### config.mk
export PLATFORM = ihp-sg13g2
export DESIGN_NAME = mult_acc
export DESIGN_NICKNAME = d
export VERILOG_FILES = /design/src/rtl/mult_acc_pkg.sv /design/src/rtl/mult_acc_pipe.sv /design/src/rtl/mult_acc.sv
export SDC_FILE = /design/constraint.sdc
export NUM_CORES = 1
export LEC_CHECK = 0
export BUFFER_PORTS_ARGS = -buffer_cell sg13g2_buf_4
export CORE_MARGIN = 20
export CORE_UTILIZATION = 53
export CTS_CLUSTER_DIAMETER = 30
export DETAILED_ROUTE_END_ITERATION = 8
export GPL_ROUTABILITY_DRIVEN = 0
export PLACE_DENSITY = 0.72
export SYNTH_ARGS = -nofsm -noshare
export SYNTH_HDL_FRONTEND = slang
export SYNTH_SLANG_ARGS = --single-unit
export TNS_END_PERCENT = 1
### constraint.sdc
create_clock -name clk -period 5.4 [get_ports clk]
set_input_delay 0.81 -clock clk [delete_from_list [all_inputs] [get_ports clk]]
set_output_delay 0.81 -clock clk [all_outputs]
set_load 0.05 [all_outputs]
### src/rtl/mult_acc_pkg.sv
// Shared definitions for the mult_acc multiply-add/accumulate unit:
// op encodings and a latency helper for integrators and benches.
package mult_acc_pkg;

  // Operation select encodings.
  localparam logic [1:0] OP_ADD_C = 2'b00;  // p = c + a*b
  localparam logic [1:0] OP_SUB_C = 2'b01;  // p = c - a*b
  localparam logic [1:0] OP_ACC   = 2'b10;  // p = p + a*b
  localparam logic [1:0] OP_DEC   = 2'b11;  // p = p - a*b

  // Enabled cycles from in_valid sampled high to out_valid high.
  function automatic int mult_acc_latency(input int in_stages, input int m_stage);
    return in_stages + m_stage + 1;
  endfunction

endpackage

### src/rtl/mult_acc_pipe.sv
// Clock-enable gated delay line carrying a valid bit and a small data word.
// DEPTH=0 degenerates to a straight wire.
module mult_acc_pipe #(
  parameter int DEPTH = 1,
  parameter int W     = 2
) (
  input  logic         clk,
  input  logic         rst,
  input  logic         ce,
  input  logic         in_valid,
  input  logic [W-1:0] in_data,
  output logic         out_valid,
  output logic [W-1:0] out_data
);

  generate
    if (DEPTH == 0) begin : g_wire
      assign out_valid = in_valid;
      assign out_data  = in_data;
    end else begin : g_regs
      logic [DEPTH-1:0]        valid_q, valid_d;
      logic [DEPTH-1:0][W-1:0] data_q, data_d;

      // Advance one stage per enabled cycle; everything holds while ce is low.
      always_comb begin
        // NOTE: every output of a combinational block gets a default first, so no path leaves it unassigned and no latch is inferred.
        valid_d = valid_q;
        data_d  = data_q;
        if (ce) begin
          valid_d[0] = in_valid;
          data_d[0]  = in_data;
          for (int i = 1; i < DEPTH; i++) begin
            valid_d[i] = valid_q[i-1];
            data_d[i]  = data_q[i-1];
          end
        end
      end

      // Stage registers; reset empties the line so in-flight beats are dropped.
      always_ff @(posedge clk or posedge rst) begin
        // NOTE: the data words are reset along with the valid bits only to keep them X-free; correctness relies on the valid bits alone.
        if (rst) begin
          // NOTE: state is written with non-blocking assignments so every flop samples pre-edge values regardless of block order.
          valid_q <= '0;
          data_q  <= '0;
        end else begin
          valid_q <= valid_d;
          data_q  <= data_d;
        end
      end

      assign out_valid = valid_q[DEPTH-1];
      assign out_data  = data_q[DEPTH-1];
    end
  endgenerate

endmodule

### src/rtl/mult_acc.sv
// Pipelined signed multiply-add/accumulate: p = c +/- a*b or p = p +/- a*b.
// Optional feature macro: MULT_ACC_SAT_EN (saturate p on overflow instead of wrapping).
// Legal configurations require P_W >= A_W+B_W, P_W >= C_W, IN_STAGES in 0..2.
module mult_acc
  import mult_acc_pkg::*;
#(
  parameter int A_W       = 18,
  parameter int B_W       = 18,
  parameter int C_W       = 36,
  parameter int P_W       = 48,
  parameter int IN_STAGES = 1,
  parameter int M_STAGE   = 0
) (
  input  logic           clk,
  input  logic           rst,
  input  logic           ce,
  input  logic           in_valid,
  input  logic [1:0]     op,
  input  logic [A_W-1:0] a,
  input  logic [B_W-1:0] b,
  input  logic [C_W-1:0] c,
  output logic           out_valid,
  output logic [P_W-1:0] p,
  output logic           ovf
);

  localparam int PROD_W = A_W + B_W;
  localparam int OPD_W  = A_W + B_W + C_W;

  logic [OPD_W-1:0]         opd_s;
  logic signed [A_W-1:0]    a_s;
  logic signed [B_W-1:0]    b_s;
  logic signed [C_W-1:0]    c_s;
  logic signed [PROD_W-1:0] prod_s, prod_f;
  logic signed [C_W-1:0]    c_f;
  logic                     v_f;
  logic [1:0]               op_f;

  // Input operand stages (a, b, c packed together).
  generate
    if (IN_STAGES == 0) begin : g_in_comb
      assign opd_s = {a, b, c};
    end else begin : g_in_regs
      logic [IN_STAGES-1:0][OPD_W-1:0] opd_q, opd_d;

      // Shift operands one stage per enabled cycle.
      always_comb begin
        opd_d = opd_q;
        if (ce) begin
          opd_d[0] = {a, b, c};
          for (int i = 1; i < IN_STAGES; i++) opd_d[i] = opd_q[i-1];
        end
      end

      // Operand stage registers.
      always_ff @(posedge clk or posedge rst) begin
        if (rst) opd_q <= '0;
        else     opd_q <= opd_d;
      end

      assign opd_s = opd_q[IN_STAGES-1];
    end
  endgenerate

  assign {a_s, b_s, c_s} = opd_s;
  assign prod_s = a_s * b_s;

  // Optional product register; c rides alongside to stay aligned with its product.
  generate
    if (M_STAGE == 0) begin : g_m_comb
      assign prod_f = prod_s;
      assign c_f    = c_s;
    end else begin : g_m_reg
      logic signed [PROD_W-1:0] prod_q, prod_d;
      logic signed [C_W-1:0]    c_m_q, c_m_d;

      // Capture the product on enabled cycles.
      always_comb begin
        prod_d = prod_q;
        c_m_d  = c_m_q;
        if (ce) begin
          prod_d = prod_s;
          c_m_d  = c_s;
        end
      end

      // Product stage registers.
      always_ff @(posedge clk or posedge rst) begin
        if (rst) begin
          prod_q <= '0;
          c_m_q  <= '0;
        end else begin
          prod_q <= prod_d;
          c_m_q  <= c_m_d;
        end
      end

      assign prod_f = prod_q;
      assign c_f    = c_m_q;
    end
  endgenerate

  // valid and op travel with the operands through every stage.
  mult_acc_pipe #(
    .DEPTH (IN_STAGES + M_STAGE),
    .W     (2)
  ) u_pipe (
    .clk       (clk),
    .rst       (rst),
    .ce        (ce),
    .in_valid  (in_valid),
    .in_data   (op),
    .out_valid (v_f),
    .out_data  (op_f)
  );

  logic [P_W-1:0] p_q, p_d;
  logic           ovf_q, ovf_d;
  logic           out_valid_q, out_valid_d;
  logic [P_W:0]   addend, prod_x, sum;
  logic [P_W-1:0] res;
  logic           use_p, do_sub, sum_ovf;

  // P stage: one-bit-wide guard sum, overflow detect, optional saturation.
  always_comb begin
    use_p   = (op_f == OP_ACC) || (op_f == OP_DEC);
    do_sub  = (op_f == OP_SUB_C) || (op_f == OP_DEC);
    prod_x  = {{(P_W + 1 - PROD_W){prod_f[PROD_W-1]}}, prod_f};
    addend  = use_p ? {p_q[P_W-1], p_q} : {{(P_W + 1 - C_W){c_f[C_W-1]}}, c_f};
    sum     = do_sub ? (addend - prod_x) : (addend + prod_x);
    sum_ovf = sum[P_W] ^ sum[P_W-1];
`ifdef MULT_ACC_SAT_EN
    if (sum_ovf) res = sum[P_W] ? {1'b1, {(P_W-1){1'b0}}} : {1'b0, {(P_W-1){1'b1}}};
    else         res = sum[P_W-1:0];
`else
    res = sum[P_W-1:0];
`endif
  end

  // Result/flag update: only enabled cycles with a valid final-stage beat touch p and ovf.
  always_comb begin
    p_d         = p_q;
    ovf_d       = ovf_q;
    out_valid_d = out_valid_q;
    if (ce) begin
      out_valid_d = v_f;
      if (v_f) begin
        p_d = res;
        if (sum_ovf)     ovf_d = 1'b1;
        else if (!use_p) ovf_d = 1'b0;
      end
    end
  end

  // Output registers.
  always_ff @(posedge clk or posedge rst) begin
    if (rst) begin
      p_q         <= '0;
      ovf_q       <= 1'b0;
      out_valid_q <= 1'b0;
    end else begin
      p_q         <= p_d;
      ovf_q       <= ovf_d;
      out_valid_q <= out_valid_d;
    end
  end

  assign p         = p_q;
  assign ovf       = ovf_q;
  assign out_valid = out_valid_q;

endmodule

==> run_results.csv, run 1 <==
group,metric,value,unit
status,run_status,"complete, but fails checks",
status,failed_checks,"max-fanout violations, negative setup slack",
clock_network,clk_latency,0.31,ns
placed_design,portBuffers,127,
timing,final_max_slew_viol_count,0,
synthesis,seq_area_frac_synth,12.5,%
worst_hold_path,hold_path_end,"out_valid$_DFFE_PP0P_",
route,ant_nets,0,
clock_network,path_clk_slew,0.02,ns
synthesis,netlist_top_cells_count,"657 x nand2_1, 557 x xnor2_1, 428 x o21ai_1",
clock_network,cts-root-buf,"buf_16",
timing,tightestPinTransition,0.363,ns
worst_setup_path,rrSetupSlack,-0.75,ns
clock_network,cts_made_buffers,49,
global_route,grt_max_degree,17,
floorplan,tap_cells,0,
worst_setup_path,timing.critical_path.mode_cell,"buf_1",
global_route,grt_use_total,13.2,%
synthesis,synth_top_area_share,16.5,%
floorplan,core,0.0907,sq mm
placed_design,placed_area,0.0577,sq mm
synthesis,yosysWarnings,1,
worst_setup_path,startpoint_type,"flip-flop",
timing,hold_viol,0,
worst_setup_path,cp-end-kind,"flip-flop",
finish,fill_cells,4810,
timing,setup_ws,-0.746,ns
finish,fin_nets,5667,
worst_setup_path,worstPathArrival,6.30,ns
worst_hold_path,min_from,"out_valid$_DFFE_PP0P_",
floorplan,ios,128,
synthesis,ys.flop_type,"dfrbpq_1",
clock_network,htreeDepth,5,
global_route,grt_first_pass_wirelength,192,mm
route,dr.first_iter.drc_count,2370,
route,drc,0,
floorplan,die_area,0.119,sq mm
clock_network,clkSinkCount,125,
clock_network,cts_tree,"built",
floorplan,start_util,54.2,%
worst_setup_path,slowest_stage,"o21ai_1",
finish,syn2layout_area_growth,25.9,%
synthesis,synth_cells,4293,
timing,setup_violations,24,
route,viasPerCell,5.95,
finish,fin_area,0.0619,sq mm
worst_setup_path,critPathKind,"flip-flop to flip-flop",
route,drt-pass1-iter-count,7,
floorplan,die_h,344,microns
timing,slew_headroom,85.5,%
worst_hold_path,whs_path_depth,2,
synthesis,synth_most_common_cell,"nand2_1",
synthesis,syn_nets,4371,
global_route,antenna_found_initial,0,
worst_setup_path,r2r_cells,45,
placed_design,pre_cts_slack,-0.659,ns
timing,timing.fmax,163,MHz
worst_setup_path,max_stage_delay,0.20,ns
run,max_cap_viol_count,0,
finish,final_layout_size_suffix_gt1_share,9.27,%
worst_setup_path,r2r_end,"p[39]$_DFFE_PP0P_",
route,vias,33300,
worst_setup_path,r2r_start,"g_in_regs.opd_q[47]$_DFFE_PP0P_",
synthesis,synth_top_area_cell,"xnor2_1",
timing,rsz0062_at_grt,"true",
finish,antenna_cells,0,
synthesis,yosys-top-cells-area,"xnor2_1 16%, dfrbpq_1 12%, nand2_1 9.7%",
timing,fanout_violations,1,
timing,min_period_over_period,114,%
global_route,grt.overflow.total,0,
placed_design,dp_hpwl,98.4,mm
worst_hold_path,min_path_type,"flip-flop to flip-flop",
floorplan,die_w,344,microns
timing,finalCriticalPeriod,6.15,ns
synthesis,synth.distinct_cells,36,
clock_network,clockBufferDepth,3,
route,drt-total-wl,123,mm
timing,fin_skew,0.0295,ns
global_route,grt_pass1_vias,30700,
worst_setup_path,crit_required,5.56,ns
synthesis,synth_area,0.0491,sq mm
synthesis,ys_ff_latch,125,
synthesis,syn-mean-instance-area,11.4,sq um
floorplan,row_count,79,
worst_setup_path,cp_max_fo,5,
route,wl_per_cell,21.9,microns
## worst max-delay path by stage
stage	startpoint	to	slack (ns)	depth (start not counted)
after floorplan	g_in_regs.opd_q[38]$_DFFE_PP0P_	p[43]$_DFFE_PP0P_	-0.05	45
after global placement	g_in_regs.opd_q[44]$_DFFE_PP0P_	p[43]$_DFFE_PP0P_	-0.53	41
after detailed placement	g_in_regs.opd_q[44]$_DFFE_PP0P_	p[39]$_DFFE_PP0P_	-0.66	40
after CTS	g_in_regs.opd_q[37]$_DFFE_PP0P_	p[39]$_DFFE_PP0P_	-0.38	45
after global routing	g_in_regs.opd_q[38]$_DFFE_PP0P_	p[45]$_DFFE_PP0P_	-1.16	49
final	g_in_regs.opd_q[47]$_DFFE_PP0P_	p[39]$_DFFE_PP0P_	-0.75	45
## sequential cells by signal, summed over array words and instances (netlist names)
register          count
out_valid             1
u_pipe.out_valid      1
p                    48
u_pipe.out_data       2
ovf                   1
g_in_regs.opd_q      72
## per-layer routing
metal	track usage [%]	vias to the layer above	wire length, microns
Metal4	0.554	10	9360
Metal1	-	17100	-
Metal3	19.4	1377	49100
Metal2	34.3	14800	64100
Metal5	0	-	45
## what timing repair did
action / CTS / global route
resized for setup: 89 / 55
setup buffers: 139 / 51
endpoints found under the setup margin: 21 / 27
pin swaps: 136 / 134
hold buffers: 0 / 0
## kinds of logic (layout without fill, tap and decap cells)
| group | count (synthesis) | count (layout) | synth area share, % |
|---|---|---|---|
| flip-flops | 125 | 125 | 12.5 |
| AO/OA/AOI/OAI | 1017 | 1017 | 21.0 |
| multiplexers | 125 | 125 | 4.62 |
| AND/OR/NAND/NOR | 1714 | 1714 | 29.6 |
| XOR/XNOR | 735 | 735 | 21.7 |
| buffers and inverters | 577 | 1874 | 10.7 |
## cells in the final DEF, fill, tap and decap left out, drive strengths merged, types with 100 or more instances in the layout
master  count
buf      1774
nand2     660
xnor2     557
o21ai     428
nor2      293
a21oi     268
xor2      178
a21o      130
mux2      125
dfrbpq    125
and2      123
a22oi     121
inv       100
## worst max-delay path: cells and delay by family, from the launching register on
kind	cells	cell delay (ns)
buffers and inverters	12	1.36
DFF	1	0.19
muxes	1	0.20
AOI/OAI and AO/OA	15	1.89
and+or+nand+nor	10	1.30
xor gates and xnor gates	7	1.07
## metrics by stage
stage / setup TNS, ns / hold WS [ns] / std cells / utilization, %
4_1_cts: -5.46 / 0.299 / 5544 / 67.5
3_5_place_dp: -9.91 / 0.290 / 5356 / 63.5
5_1_grt: -24.23 / 0.319 / 5590 / 68.2
3_3_place_gp: -7.15 / 0.286 / 5355 / 63.5
6_report: -13.11 / 0.298 / 5590 / 68.2
2_1_floorplan: -0.111 / 0.293 / 4293 / -
## final cells by class
type | count | area [sq um] | share of cell area, %
repair buffers | 1725 | 14800 | 24.0
inverters | 97 | 530 | 0.856
multi-input cells | 3591 | 38100 | 61.6
clock inverters | 3 | 16.3 | 0.0264
flip-flops and latches | 125 | 6160 | 9.95
clock buffers | 49 | 2220 | 3.59
Power of run 1 is left out: the tool's default activity adds up to more than one toggle a clock period on the data nets, which glitch-free logic cannot reach.
==> inputs of run 2 (changes only) <==
--- a/config.mk
+++ b/config.mk
@@ -9,9 +9,11 @@
 export CORE_MARGIN = 20
 export CORE_UTILIZATION = 53
 export CTS_CLUSTER_DIAMETER = 30
+export CTS_CLUSTER_SIZE = 6
 export DETAILED_ROUTE_END_ITERATION = 8
 export GPL_ROUTABILITY_DRIVEN = 0
 export PLACE_DENSITY = 0.72
+export SKIP_CTS_REPAIR_TIMING = 1
 export SYNTH_ARGS = -nofsm -noshare
 export SYNTH_HDL_FRONTEND = slang
 export SYNTH_SLANG_ARGS = --single-unit
==> run 2 against run 1 <==
  * The run still ends with max-fanout violations, negative setup slack unresolved
  * Final cell count down 1.7%
  * Maximum frequency decreased by 0.79%
  * Setup slack got worse by 0.049 ns
  * Cell area is 1.6% lower
  * Via count down 1.4%
  * Worst hold slack worse by 0.0026 ns
  * Critical path type unchanged
  * First-iteration DRC count decreased by 9.7%
  * Non-clock buffer count fell by 94
  * Count of clock-buffer cells in the layout unchanged
  * Die area unchanged
  * Critical endpoint is now p[43]$_DFFE_PP0P_
  * Clock skew grew 0.0015 ns
  * Wire length down 2.0%
==> run_results.csv, run 2 (synthesis gave the netlist of run 1 again) <==
group,metric,value,unit
status,run_status,"complete, but fails checks",
status,failed_checks,"max-fanout violations, negative setup slack",
clock_network,htreeDepth,5,
worst_setup_path,cp-end-kind,"flip-flop",
worst_hold_path,whs_path_depth,2,
clock_network,clockBufferDepth,3,
global_route,antenna_found_initial,0,
run,max_cap_viol_count,0,
clock_network,cts_made_buffers,49,
timing,hold_viol,0,
worst_setup_path,slowest_stage,"dfrbpq_1",
timing,setup_violations,23,
timing,fin_skew,0.0309,ns
route,drc,0,
timing,finalCriticalPeriod,6.20,ns
global_route,grt.overflow.total,0,
clock_network,cts-root-buf,"buf_16",
route,viasPerCell,5.97,
timing,final_max_slew_viol_count,0,
finish,most-common-layout-cells,"1,287 x buf_1, 645 x nand2_1, 557 x xnor2_1",
worst_setup_path,r2r_cells,44,
global_route,grt_use_total,12.8,%
timing,fanout_violations,1,
placed_design,portBuffers,127,
route,drt-total-wl,120,mm
worst_setup_path,r2r_end,"p[43]$_DFFE_PP0P_",
worst_setup_path,max_stage_delay,0.26,ns
worst_setup_path,cp_max_fo,5,
worst_hold_path,min_path_type,"flip-flop to flip-flop",
worst_setup_path,startpoint_type,"flip-flop",
clock_network,clkSinkCount,125,
worst_setup_path,rrSetupSlack,-0.80,ns
finish,fill_cells,4918,
floorplan,ios,128,
finish,final_layout_size_suffix_gt1_share,8.33,%
finish,largest_reg_flops,72,
placed_design,dp_hpwl,98.4,mm
clock_network,path_clk_slew,0.02,ns
finish,fin_nets,5573,
timing,timing.fmax,161,MHz
finish,fin_util,67.1,%
route,drt-pass1-iter-count,5,
floorplan,die_w,344,microns
finish,syn2layout_area_growth,23.8,%
floorplan,die_h,344,microns
timing,slew_headroom,85.0,%
worst_setup_path,critPathKind,"flip-flop to flip-flop",
timing,min_period_over_period,115,%
route,ant_nets,0,
route,wl_per_cell,21.9,microns
timing,setup_ws,-0.795,ns
global_route,grt_pass1_vias,30000,
finish,largest_register,"g_in_regs.opd_q",
global_route,grt_max_degree,17,
floorplan,core,0.0907,sq mm
global_route,grt_first_pass_wirelength,187,mm
worst_setup_path,r2r_start,"g_in_regs.opd_q[63]$_DFFE_PP0P_",
worst_hold_path,min_from,"out_valid$_DFFE_PP0P_",
floorplan,start_util,54.2,%
timing,rsz0062_at_grt,"true",
timing,tightestPinTransition,0.376,ns
clock_network,cts_tree,"built",
worst_setup_path,worstPathArrival,6.36,ns
finish,antenna_cells,0,
clock_network,clk_latency,0.31,ns
floorplan,row_count,79,
worst_hold_path,hold_path_end,"out_valid$_DFFE_PP0P_",
worst_setup_path,crit_required,5.56,ns
floorplan,die_area,0.119,sq mm
worst_setup_path,timing.critical_path.mode_cell,"o21ai_1",
route,dr.first_iter.drc_count,2140,
finish,layout_commonest_cell,"buf_1",
route,vias,32800,
floorplan,tap_cells,0,
-- run 2: changes by cell type in the layout (fill, tap and decap cells not counted), sizes merged --
| cell | previous run | this run |
|---|---|---|
| buf | 1774 | 1680 |
-- run 2: how the worst max path moves through the flow --
stage / startpoint / end / slack (ns) / cells after the start
2_1_floorplan: g_in_regs.opd_q[38]$_DFFE_PP0P_ / p[43]$_DFFE_PP0P_ / -0.05 / 45
3_3_place_gp: g_in_regs.opd_q[44]$_DFFE_PP0P_ / p[43]$_DFFE_PP0P_ / -0.53 / 41
3_5_place_dp: g_in_regs.opd_q[44]$_DFFE_PP0P_ / p[39]$_DFFE_PP0P_ / -0.66 / 40
4_1_cts: g_in_regs.opd_q[58]$_DFFE_PP0P_ / p[36]$_DFFE_PP0P_ / -0.72 / 44
5_1_grt: g_in_regs.opd_q[38]$_DFFE_PP0P_ / p[45]$_DFFE_PP0P_ / -1.28 / 45
6_report: g_in_regs.opd_q[63]$_DFFE_PP0P_ / p[43]$_DFFE_PP0P_ / -0.80 / 44
-- run 2: stage by stage --
stage / std cells / setup WS [ns] / hold slack, ns / setup TNS [ns] / cell area (sq um)
floorplan: 4293 / -0.0458 / 0.293 / -0.111 / 49300
global placement: 5355 / -0.526 / 0.286 / -7.15 / 57700
detailed placement: 5356 / -0.659 / 0.290 / -9.91 / 57700
CTS: 5408 / -0.719 / 0.299 / -10.31 / 59900
global route: 5496 / -1.28 / 0.319 / -23.82 / 60800
finish: 5496 / -0.795 / 0.295 / -12.69 / 60800
-- run 2: worst max-delay path, delay by kind of cell (launching register included) --
kind / cells / cell delay [ns]
and+or+nand+nor: 13 / 1.36
DFF: 1 / 0.26
muxes: 1 / 0.20
xor gates and xnor gates: 3 / 0.65
AOI/OAI and AO/OA: 17 / 2.42
buffers and inverters: 10 / 1.15
-- run 2: layout make-up --
cell class                      instances  area, sq um  area share (%)
Sequential cell                       125         6130            10.1
Clock buffer                           49         2220            3.65
Multi-Input combinational cell       3591        38000            62.4
Clock inverter                          3         16.3          0.0268
Timing Repair Buffer                 1631        14000            22.9
Inverter                               97          530           0.871
-- run 2: per-layer routing --
metal   GRT usage [%]  vias up  part of all wire, %  routed length (microns)
Metal5              0        -                0.047                       57
Metal4          0.522       12                  7.7                     9240
Metal3           19.2     1327                   41                    48700
Metal2           32.8    14600                   52                    62100
Metal1              -    16900                    -                        -
Power of run 2 is left out for the same reason.
